[src/rtl/msk_hpc1_rnd_feed.sv]
// msk_hpc1_rnd_feed: seeded 64-bit LFSR feeding refresh (latency 0) and DOM (latency 2) randomness to an HPC1 gadget
module msk_hpc1_rnd_feed #(
    parameter int d       = 2,
    parameter int REF_RND = 1,
    parameter int MUL_RND = 1,
    parameter int WARMUP  = 16,
    localparam int K      = REF_RND + MUL_RND
) (
    input  logic         clk,
    input  logic         rst,
    input  logic [63:0]  seed_in,
    input  logic         seed_valid,
    input  logic         en,
    output logic         ready,
    output logic [K-1:0] rnd,
    output logic         rnd_ref_valid,
    output logic         rnd_mul_valid
);
    localparam int CW = (WARMUP < 2) ? 1 : $clog2(WARMUP);

    typedef enum logic [1:0] {ST_UNSEEDED, ST_WARM, ST_RUN} state_t;

    state_t             state;
    logic [63:0]        s;
    logic [63:0]        nxt;
    logic [K-1:0]       w;
    logic [CW-1:0]      cnt;
    logic [REF_RND-1:0] ref_r;
    logic               ref_v;
    logic [MUL_RND-1:0] dl0_m, dl1_m, mul_r;
    logic               dl0_v, dl1_v, mul_v;
    logic               acc;

    always_comb begin
        nxt = s;
        w = '0;
        for (int j = 0; j < K; j++) begin
            w[j] = nxt[63];
            nxt = {nxt[62:0], nxt[63] ^ nxt[62] ^ nxt[60] ^ nxt[59]};
        end
    end

    assign acc = (state == ST_RUN) && en;

    always_ff @(posedge clk) begin
        if (rst) begin
            state <= ST_UNSEEDED;
            s     <= 64'h1;
            cnt   <= '0;
            ready <= 1'b0;
            ref_r <= '0;
            ref_v <= 1'b0;
            dl0_m <= '0;
            dl0_v <= 1'b0;
            dl1_m <= '0;
            dl1_v <= 1'b0;
            mul_r <= '0;
            mul_v <= 1'b0;
        end else if (seed_valid) begin
            // reseed drops every in-flight word so no bit is ever reused
            state <= (WARMUP == 0) ? ST_RUN : ST_WARM;
            s     <= (seed_in == 64'h0) ? 64'h1 : seed_in;
            cnt   <= '0;
            ready <= (WARMUP == 0);
            ref_r <= '0;
            ref_v <= 1'b0;
            dl0_m <= '0;
            dl0_v <= 1'b0;
            dl1_m <= '0;
            dl1_v <= 1'b0;
            mul_r <= '0;
            mul_v <= 1'b0;
        end else begin
            if (state == ST_WARM || acc)
                s <= nxt;
            if (state == ST_WARM) begin
                cnt <= cnt + 1'b1;
                if (cnt == CW'(WARMUP - 1)) begin
                    state <= ST_RUN;
                    ready <= 1'b1;
                end
            end
            ref_r <= acc ? w[REF_RND-1:0] : '0;
            ref_v <= acc;
            dl0_m <= acc ? w[K-1:REF_RND] : '0;
            dl0_v <= acc;
            dl1_m <= dl0_m;
            dl1_v <= dl0_v;
            mul_r <= dl1_m;
            mul_v <= dl1_v;
        end
    end

    assign rnd           = {mul_r, ref_r};
    assign rnd_ref_valid = ref_v;
    assign rnd_mul_valid = mul_v;
endmodule

[config.mk]
export PLATFORM = asap7
export DESIGN_NAME = msk_hpc1_rnd_feed
export DESIGN_NICKNAME = d
export VERILOG_FILES = /design/src/rtl/msk_hpc1_rnd_feed.sv
export SDC_FILE = /design/constraint.sdc
export NUM_CORES = 1
export LEC_CHECK = 0
export CAP_MARGIN = 40
export CORE_MARGIN = 1
export CORE_UTILIZATION = 40
export CORNER = BC
export CTS_CLUSTER_DIAMETER = 10
export CTS_CLUSTER_SIZE = 25
export DETAILED_ROUTE_END_ITERATION = 8
export DONT_BUFFER_PORTS = 1
export PLACE_DENSITY = 0.69
export SYNTH_ARGS = -nofsm -noshare
export SYNTH_HDL_FRONTEND = slang
export SYNTH_SLANG_ARGS = --single-unit
export TNS_END_PERCENT = 100
[constraint.sdc]
# times in ps, capacitances in fF
create_clock -name clk -period 310 [get_ports clk]
set_clock_uncertainty 5 [all_clocks]
set_input_delay 62 -clock clk [delete_from_list [all_inputs] [get_ports clk]]
set_output_delay 62 -clock clk [all_outputs]
set_load 0.5 [all_outputs]
======== Word-level counts from Yosys, hierarchy flattened ========
Cells that the tools add are included.
storage, ports and cells
  register bits after elaboration ......... 77
  bits in latches ......................... 0
  bits in writable memories ............... 0
  memory bits (read-only) ................. 0
  word-level logic and storage cells ...... 38
  memories ................................ 0
operators by class
  $add $sub $neg .......................... 1
  multipliers ............................. 0
  divide/modulo/power cells ............... 0
  order comparisons ....................... 0
  equality and inequality tests ........... 3
  shift operators ......................... 0
  multiplexer cells ....................... 6
  bitwise operators ....................... 7
  reductions and logical operators ........ 10
operators with widths
  operator             number
  $mux 64              3
  $logic_not 64->1     1
  $reduce_bool 2->1    3
  $xor 1x1->1          6
  $add 4x1->4 const B  1
  $eq 4x4->1 const B   1
  $reduce_and 2->1     2
  $mux 1               3
  $reduce_or 3->1      1
  $eq 2x1->1 const B   1
  $eq 2x2->1 const B   1
  $reduce_or 2->1      1
  $logic_and 1x1->1    1
  $logic_or 1x1->1     1
  $not 1->1            1

======== Depth between registers and ports, before layout ========
Gate-level depths: netlist (run 1).
  depth after elaboration ................. 5
  gate-level depth with buffers ........... 7
  depth with buffers taken out ............ 5

======== Least setup slack after synthesis (run 1) ========
No wires, ideal clock.
  path type ............................... input port to flip-flop
  start point ............................. in seed_valid
  end point ............................... reg s[10]
  library setup time ...................... 13.2 ps
  data arrival time ....................... 174.5 ps
  data required time ...................... 291.8 ps
  setup slack ............................. 117.4 ps
  stages .................................. 6
  path buffers ............................ 3
  cells stage by stage .................... BUFx2 -> BUFx2 -> BUFx2 -> NAND2x1 -> OA211x2 -> AOI211x1
on the way
  word-level cells in the longest chain between the ends .. 1
  elaborated cells between the ends (all ways) .. 2
  classes of those cells .................. mux: 1; reduce/logical: 1
RTL lines
  what                                          RTL line  text
  start, declared                               12        input logic seed_valid,
  $mux 64 or $reduce_bool 2->1 (tied branches)  n/a
  end signal, assigned                          62        s <= (seed_in == 64'h0) ? 64'h1 : seed_in;
  end signal, assigned                          75        s <= nxt;
  end, declared                                 24        logic [63:0] s;
Several ways; a longest one is shown, not always the timed one.
A chain may end at the register's enable or synchronous reset.

======== Worst setup path in the final report (run 1) ========
  start point ............................. reg state[0]
  end point ............................... reg s[56]
on the way
  word-level cells in the longest chain between the ends .. 4
  elaborated cells between the ends (all ways) .. 5
  classes of those cells .................. eq/ne: 2; reduce/logical: 3
RTL lines
  what                             RTL line  text
  start, declared                  23        state_t state;
  start signal, assigned           61        state <= (WARMUP == 0) ? ST_RUN : ST_WARM;
  $eq 2x2->1                       43        assign acc = (state == ST_RUN) && en;
  $logic_and 1x1->1                43
  $logic_or 1x1->1 (*)             74        if (state == ST_WARM || acc)
  $reduce_bool 2->1 (no line) (*)  n/a
Mark *: on every way between the ends. The rest lies on a longest branch, timed or not.

==> results of run 1 <==
==> cell families (layout without fill, tap and decap cells) <==
kind of cell           count (synthesis)  in the layout  synth area share
flip-flops                            77             77             0.403
XOR/XNOR                               6              6            0.0173
AND/OR/NAND/NOR                      108            108             0.179
buffers and inverters                 47             28            0.0621
AO/OA/AOI/OAI                        131            131             0.339
==> cell type report <==
class / count / area (um2) / area share
multi-input cells: 245 / 29.9 / 0.522
repair buffers: 4 / 0.350 / 0.00611
inverters: 10 / 0.467 / 0.00814
flip-flops and latches: 77 / 22.5 / 0.392
well taps: 86 / 2.51 / 0.0438
clock buffers: 14 / 1.62 / 0.0282
==> routing by layer <==
layer | part of all wire | track usage | vias up
M1 | - | - | 1331
M2 | 0.40 | 0.156 | 1809
M3 | 0.41 | 0.103 | 209
M4 | 0.13 | 0.0391 | 45
M5 | 0.068 | 0.0342 | 0
M6 | 0 | 0 | 0
M7 | 0 | 0 | -
==> final timing paths <==
kind | startpoint | end | slack, ps | depth (start not counted)
hold / removal | rst | s[35]$_SDFFE_PP0P_ | 10 | 1
setup reg to reg | state[0]$_SDFFE_PP0P_ | s[56]$_SDFFE_PP0P_ | 87 | 6
hold reg to reg | dl0_m$_SDFF_PP0_ | dl1_m$_SDFF_PP0_ | 28 | 1
setup / recovery | state[0]$_SDFFE_PP0P_ | s[56]$_SDFFE_PP0P_ | 87 | 6
==> worst reg2reg max path, stage by stage, from the launching register on <==
cell      delay [ps]
DFFHQNx1          51
INVx1             12
AND2x2            21
OR3x1             24
BUFx3             28
OA211x2           60
AOI211x1          11
==> cells in the mapped netlist, types with 2 or more instances <==
library cell	instances
AND2x2	4
AND3x1	3
AOI211x1	62
BUFx2	31
BUFx4f	5
DFFHQNx1	77
INVx1	9
NAND2x1	65
NOR2x1	8
OA211x2	64
OAI21x1	2
OR2x2	2
OR3x1	4
OR4x1	11
OR5x1	9
XNOR2x2	3
XOR2x2	3
==> sequential cells by signal, indices dropped and copies added (netlist names) <==
register and cells:
cnt 4, dl0_m 1, dl0_v 1, dl1_m 1
dl1_v 1, mul_r 1, ref_r 1, rnd_mul_valid 1
s 64, state 2
==> power by group <==
part | leakage (nW) | internal [W] | switching [W]
registers | 12.4 | 0.000408 | 0.0000195
clock network | 1.26 | 0.000122 | 0.000123
logic | 14.3 | 0.0000656 | 0.0000455
total | 27.9 | 0.000596 | 0.000188
==> stage by stage <==
stage	utilization	hold WS (ps)
after floorplan	-	27.6
after detailed placement	0.407	27.9
after global routing	0.419	6.96
final	0.419	9.56
after CTS	0.419	9.07
after global placement	0.407	27.8
==> results.py, run 1 <==
metrics = {
    "final_layout": {
        "final_common_cell": "DFFHQNx1",
        "mostFrequentLayoutCells": "77 x DFFHQNx1, 65 x NAND2x1, 64 x OA211x2",
        "drive_gt1_frac": 0.280,
        "stdcell_area_um2": 57.3,
        "nFillCells": 618,
        "final_nets": 415,
        "syn_to_final_growth_pct": 2.91,
        "diodes": 0,
        "instances_no_fill": 436,
    },
    "critical_path": {
        "cp_max_fo": 44,
        "cp.arrival_ps": 253,
        "end_kind": "flop",
        "cp-start-kind": "flop",
        "critical_path.max_stage_delay_ps": 51,
        "crit_slowest_cell": "DFFHQNx1",
        "cp.required_ps": 339,
        "crit_type": "flop to flop",
        "critPathTopFamily": "compound AO/OA/AOI/OAI gates",
        "path_cells": "INVx1 > AND2x2 > OR3x1 > BUFx3 > OA211x2 > AOI211x1",
        "path_buf_inv": 2,
    },
    "yosys": {
        "yosys.area.top_type": "DFFHQNx1",
        "netlist_instances": 369,
        "yosysSeqAreaShare": 0.403,
        "synth_top_area_frac": 0.403,
        "synth_ff_type": "DFFHQNx1",
        "synth_cell_types": 24,
        "async_reset_ff_frac": 0,
        "netlist_area_um2": 55.7,
        "synth_fp_nets": 437,
        "synth_warnings": 1,
        "avgSynthCellArea_um2": 0.151,
        "synth_seq_cells": 77,
        "synth_area_leaders": "DFFHQNx1 40%, AOI211x1 19%, OA211x2 13%",
    },
    "floorplan": {
        "die_w_um": 13.8,
        "die_height_um": 13.8,
        "ios": 73,
        "start_util": 0.407,
        "num_rows": 43,
        "die_area_um2": 190,
        "coreArea_um2": 137,
    },
    "sta": {
        "relSlewSlack": 0.448,
        "grt_setup_unrepaired": "no",
        "worst_pin_slew_ps": 177,
        "drv_slew": 0,
        "setup_tns_ps": 0,
        "report.final.hold_viol_count": 0,
        "max_freq_mhz": 4480,
        "finalSetupViolCount": 0,
        "fin_ws_ps": 86.6,
        "fin_crit_sh": 0.721,
        "timing.final.crit_period_ps": 223,
    },
    "clocking": {
        "post-cts-setup-buffer-count": 0,
        "path_clk_slew_ps": 17,
        "cts_num_sinks": 77,
        "cts_root_buffer": "BUFx4",
        "clockBufferDepth": 2,
        "cts_max_level": 3,
        "cts_resized": 0,
        "clock_latency_ps": 47,
        "ctsHoldBuffers": 0,
        "cts_buffers": 9,
        "cts_tree": "built",
    },
    "run_status": {
        "status": "finished, final reports clean",
    },
    "place": {
        "place_area_um2": 55.7,
        "dp_cells": 422,
        "hpwl_um": 703,
        "pre_cts_ws_ps": 95.0,
        "portBuffers": 0,
        "gp_congestion": 0.566,
    },
    "route": {
        "route.vias.total": 3394,
        "routedWlPerCell_um": 2.36,
        "routed_wl_um": 1030,
        "drc": 0,
        "firstDrtPassIters": 4,
        "drt_iter0_drc": 117,
        "wl_m3_um": 418,
        "antenna_left": 0,
        "dr_wl_m4_um": 129,
        "m2Wirelength_um": 409,
        "vias_per_cell": 7.78,
    },
    "global_routing": {
        "grt_start_max_net_pins": 132,
        "grt_usage": 0.0664,
        "grt_pass1_vias": 3173,
        "grt_first_pass_wirelength_um": 1610,
        "grt_overflow": 0,
    },
    "power": {
        "leakagePower_nw": 27.9,
        "p_total_w": 0.000783,
        "peakVddDrop_mv": 3.44,
        "power_density_mw_per_mm2": 13700,
    },
    "run": {
        "maxCapViolCount": 0,
    },
    "worst_hold_path": {
        "hold_path_class": "input pin to flop",
    },
}
No activity file was read; power rests on OpenSTA's default activity.
==> run 2: changes to the inputs <==
==> constraint.sdc (replaced) <==
# times in ps, capacitances in fF
create_clock -name clk -period 210 [get_ports clk]
set_clock_uncertainty 5 [all_clocks]
set_input_delay 42 -clock clk [delete_from_list [all_inputs] [get_ports clk]]
set_output_delay 42 -clock clk [all_outputs]
set_load 0.5 [all_outputs]
==> results.py, run 2 (same netlist as run 1, synthesis figures left out) <==
metrics = {
    "critical_path": {
        "cp-start-kind": "flop",
        "cp_max_fo": 26,
        "cp.arrival_ps": 235,
        "end_kind": "flop",
        "crit_type": "flop to flop",
        "cp.required_ps": 240,
    },
    "power": {
        "power_density_mw_per_mm2": 22000,
        "p_total_w": 0.00130,
        "peakVddDrop_mv": 6.53,
        "leakagePower_nw": 29.6,
    },
    "worst_hold_path": {
        "hold_path_class": "input pin to flop",
    },
    "place": {
        "gp_congestion": 0.566,
        "hpwl_um": 714,
        "portBuffers": 0,
        "place_area_um2": 55.9,
    },
    "clocking": {
        "cts_root_buffer": "BUFx4",
        "cts_max_level": 3,
        "clockBufferDepth": 2,
        "path_clk_slew_ps": 18,
        "cts_buffers": 9,
        "clock_latency_ps": 47,
        "cts_tree": "built",
        "cts_num_sinks": 77,
    },
    "sta": {
        "finalSetupViolCount": 0,
        "worst_pin_slew_ps": 247,
        "timing.final.crit_period_ps": 205,
        "relSlewSlack": 0.229,
        "max_freq_mhz": 4870,
        "report.final.hold_viol_count": 0,
        "drv_slew": 0,
        "fin_crit_sh": 0.978,
    },
    "final_layout": {
        "drive_gt1_frac": 0.299,
        "mostFrequentLayoutCells": "77 x DFFHQNx1, 65 x NAND2x1, 64 x OA211x2",
        "stdcell_area_um2": 58.9,
        "regMostFlops": "s",
        "largest_reg_flops": 64,
        "syn_to_final_growth_pct": 5.79,
        "final_nets": 421,
        "final_common_cell": "DFFHQNx1",
        "diodes": 0,
        "largestRegisters": "s (64), cnt (4), state (2)",
    },
    "global_routing": {
        "grt_first_pass_wirelength_um": 1670,
        "grt_usage": 0.0684,
        "grt_start_max_net_pins": 132,
        "grt_overflow": 0,
        "grt_pass1_vias": 3243,
    },
    "route": {
        "route.vias.total": 3544,
        "vias_per_cell": 7.98,
        "antenna_left": 0,
        "routedWlPerCell_um": 2.40,
        "drt_iter0_drc": 169,
        "drc": 0,
        "firstDrtPassIters": 4,
        "routed_wl_um": 1060,
    },
    "floorplan": {
        "ios": 73,
        "num_rows": 43,
        "die_height_um": 13.8,
        "coreArea_um2": 137,
        "die_area_um2": 190,
        "die_w_um": 13.8,
        "start_util": 0.407,
    },
    "run": {
        "maxCapViolCount": 0,
    },
    "run_status": {
        "status": "finished, final reports clean",
    },
}
==> run 2: through the flow <==
stage / utilization / std cells / setup TNS (ps) / hold WS (ps) / setup WS, ps
3_3_place_gp: 0.409 / 424 / 0 / 27.8 / 13.7
2_1_floorplan: - / 369 / 0 / 27.6 / 25.8
5_1_grt: 0.431 / 444 / -0.220 / 0.924 / -0.220
6_report: 0.431 / 444 / 0 / 2.39 / 4.65
3_5_place_dp: 0.409 / 424 / 0 / 27.9 / 10.8
4_1_cts: 0.428 / 442 / 0 / 0.312 / 7.04
==> run 2: per-layer routing <==
layer  vias up  wire length, um  track usage
M1        1345                -            -
M4          39              117       0.0354
M5           0               72       0.0342
M3         222              444        0.110
M2        1938              430        0.162
M6           0                0            0
M7           -                0            0
==> run 2: worst paths after layout <==
path	from	end	slack [ps]	cells after the start
worst min-delay path	rst	cnt[2]$_SDFFE_PP0P_	2	2
worst max-delay path	state[1]$_SDFFE_PP0P_	s[12]$_SDFFE_PP0P_	5	6
worst max register to register	state[1]$_SDFFE_PP0P_	s[12]$_SDFFE_PP0P_	5	6
worst min register to register	dl0_m$_SDFF_PP0_	dl1_m$_SDFF_PP0_	26	1
==> run 2: cell type report <==
class | count | area, um2
fill | 673 | 77.8
multi-input combinational | 245 | 30.0
sequential | 77 | 22.5
tap | 86 | 2.51
clock buffer | 13 | 2.14
timing repair buffer | 10 | 1.09
inverter | 10 | 0.467
clock inverter | 3 | 0.219
==> run 2: where the power goes <==
part	leakage, nW	total, W	switching, W	internal (W)
Combinational	15.2	0.000181	0.0000789	0.000102
Clock	2.06	0.000485	0.000205	0.000279
Sequential	12.4	0.000630	0.0000287	0.000601
==> run 2: timing repair <==
item / in CTS / in global routing
setup endpoints to repair: 0 / 39
hold buffers: 2 / 0
setup buffers: 0 / 1
hold endpoints to repair: 62 / 0
==> run 2: critical path: stages, from the launching register on <==
cell,delay (ps)
DFFHQNx1,48
INVx3,11
AND3x4,23
OR3x2,31
BUFx10,22
OA211x2,34
AOI211x1,11
==> run 3: changes to the inputs <==
--- a/config.mk
+++ b/config.mk
@@ -7,13 +7,14 @@
 export LEC_CHECK = 0
 export CAP_MARGIN = 40
 export CORE_MARGIN = 1
-export CORE_UTILIZATION = 40
+export CORE_UTILIZATION = 43
 export CORNER = BC
 export CTS_CLUSTER_DIAMETER = 10
 export CTS_CLUSTER_SIZE = 25
 export DETAILED_ROUTE_END_ITERATION = 8
 export DONT_BUFFER_PORTS = 1
-export PLACE_DENSITY = 0.69
+export GPL_TIMING_DRIVEN = 0
+export PLACE_DENSITY = 0.72
 export SYNTH_ARGS = -nofsm -noshare
 export SYNTH_HDL_FRONTEND = slang
 export SYNTH_SLANG_ARGS = --single-unit
==> constraint.sdc (replaced) <==
# times in ps, capacitances in fF
create_clock -name clk -period 210 [get_ports clk]
set_clock_uncertainty 5 [all_clocks]
set_input_delay 21 -clock clk [delete_from_list [all_inputs] [get_ports clk]]
set_output_delay 21 -clock clk [all_outputs]
set_load 0.5 [all_outputs]
==> results.py, run 3 (same netlist as run 1, synthesis figures left out) <==
metrics = {
    "power": {
        "p_comb_frac": 0.195,
        "p_sw_frac": 0.253,
        "power_frac_seq": 0.464,
        "power_switching_w": 0.000343,
        "clock_power_share": 0.341,
        "p_total_w": 0.00136,
        "power_density_mw_per_mm2": 19500,
        "leakagePower_nw": 37.2,
        "peakVddDrop_mv": 5.87,
        "p_int_w": 0.00102,
    },
    "place": {
        "place_area_um2": 58.1,
        "hpwl_um": 848,
        "gp_congestion": 0.542,
        "portBuffers": 0,
    },
    "floorplan": {
        "die_height_um": 13.4,
        "die_w_um": 13.4,
        "die_area_um2": 179,
        "ios": 73,
        "num_rows": 41,
        "coreArea_um2": 126,
        "start_util": 0.444,
    },
    "final_layout": {
        "largest_reg_flops": 64,
        "final_nets": 578,
        "mostFrequentLayoutCells": "162 x BUFx2, 76 x DFFHQNx1, 65 x NAND2x1",
        "largestRegisters": "s (64), cnt (4), state (2)",
        "stdcell_area_um2": 69.8,
        "regMostFlops": "s",
        "diodes": 0,
        "drive_gt1_frac": 0.510,
        "syn_to_final_growth_pct": 25.3,
        "nFillCells": 604,
        "final_common_cell": "BUFx2",
    },
    "sta": {
        "relSlewSlack": 0.822,
        "drv_slew": 0,
        "grt_setup_unrepaired": "no",
        "fin_crit_sh": 0.954,
        "report.final.hold_viol_count": 0,
        "worst_pin_slew_ps": 57.1,
        "max_freq_mhz": 4990,
        "timing.final.crit_period_ps": 200,
        "finalSetupViolCount": 0,
        "setup_tns_ps": 0,
    },
    "global_routing": {
        "grt_first_pass_wirelength_um": 1940,
        "grt_pass1_vias": 3944,
        "grt_start_max_net_pins": 13,
        "grt_usage": 0.0850,
        "grt_overflow": 0,
    },
    "route": {
        "antenna_left": 0,
        "routedWlPerCell_um": 2.09,
        "drt_iter0_drc": 87,
        "routed_wl_um": 1250,
        "firstDrtPassIters": 4,
        "drc": 0,
        "vias_per_cell": 7.05,
        "route.vias.total": 4203,
    },
    "critical_path": {
        "cp_max_fo": 10,
        "cp.arrival_ps": 229,
        "critical_path.max_stage_delay_ps": 50,
        "crit_slowest_cell": "DFFHQNx1",
        "crit_type": "flop to flop",
        "cp.required_ps": 239,
        "cp-start-kind": "flop",
        "path_cells": "INVx3 > AND3x2 > OR3x1 > BUFx6f > BUFx4f > OA211x2 > AOI211x1",
        "end_kind": "flop",
    },
    "clocking": {
        "cts_root_buffer": "BUFx4",
        "clock_latency_ps": 47,
        "cts_num_sinks": 77,
        "cts_buffers": 9,
        "cts_tree": "built",
        "post-cts-setup-buffer-count": 0,
        "cts_max_level": 3,
        "clockBufferDepth": 2,
        "path_clk_slew_ps": 18,
    },
    "run_status": {
        "status": "finished, final reports clean",
    },
    "run": {
        "maxCapViolCount": 0,
    },
    "worst_hold_path": {
        "hold_path_class": "input pin to flop",
    },
}
[run 3: cell count changes in the layout (fill, tap and decap cells not counted), moves of 2 or more]
cell,delta
BUFx3,-6
BUFx4f,+3
INVx3,-2
BUFx12,+2
BUFx2,+161
[run 3: final timing paths]
path,cells after the start,from,slack [ps],end
max,7,state[1]$_SDFFE_PP0P_,10,s[18]$_SDFFE_PP0P_
min,4,en,3,dl0_v$_SDFF_PP0_
max reg2reg,7,state[1]$_SDFFE_PP0P_,10,s[18]$_SDFFE_PP0P_
min reg2reg,1,dl0_m$_SDFF_PP0_,26,dl1_m$_SDFF_PP0_
[run 3: final cells by class]
class / instances / area (um2) / area share
multi-input combinational: 245 / 29.8 / 0.427
sequential: 77 / 22.5 / 0.322
buffer: 37 / 2.99 / 0.0428
tap: 82 / 2.39 / 0.0343
clock inverter: 1 / 0.0729 / 0.00104
clock buffer: 14 / 2.13 / 0.0305
inverter: 10 / 0.467 / 0.00669
timing repair buffer: 130 / 9.48 / 0.136
[run 3: per-layer routing]
| layer | global-route usage | wire [um] | up-vias |
|---|---|---|---|
| M7 | 0 | 0 | - |
| M5 | 0.0307 | 60 | 0 |
| M6 | 0 | 0 | 0 |
| M2 | 0.192 | 435 | 2184 |
| M3 | 0.157 | 587 | 308 |
| M4 | 0.0386 | 164 | 52 |
| M1 | - | - | 1659 |
[run 3: critical path, delay by kind of cell (launching register included)]
| kind | cells | cell delay (ps) |
|---|---|---|
| and+or+nand+nor | 2 | 44 |
| DFF | 1 | 50 |
| buffers and inverters | 3 | 47 |
| AOI/OAI and AO/OA | 2 | 38 |
[run 3: per-stage QoR]
| stage | setup WS, ps | hold WS (ps) | util | std cells |
|---|---|---|---|---|
| global route | 3.26 | 2.59 | 0.556 | 596 |
| floorplan | 25.8 | 27.6 | - | 369 |
| global placement | 16.1 | 28.0 | 0.463 | 451 |
| CTS | 8.70 | -15.8 | 0.539 | 567 |
| finish | 9.60 | 3.17 | 0.556 | 596 |
| detailed placement | 14.6 | 28.2 | 0.463 | 451 |
[run 3: what timing repair did]
| item | 4_1_cts | 5_1_grt |
|---|---|---|
| hold buffers | 101 | 29 |
| endpoints found under the setup margin | 0 | 2 |
| endpoints found under the hold margin | 72 | 18 |
| gates resized for setup | 0 | 1 |
[run 3: power by group through the flow]
stage	clock (W)	sequential, W	combinational, W
2_1_floorplan	0	0.000646	0.000188
3_3_place_gp	0	0.000649	0.000203
3_5_place_dp	0	0.000650	0.000204
4_1_cts	0.000466	0.000631	0.000251
5_1_grt	0.000483	0.000633	0.000276
6_report	0.000464	0.000631	0.000265
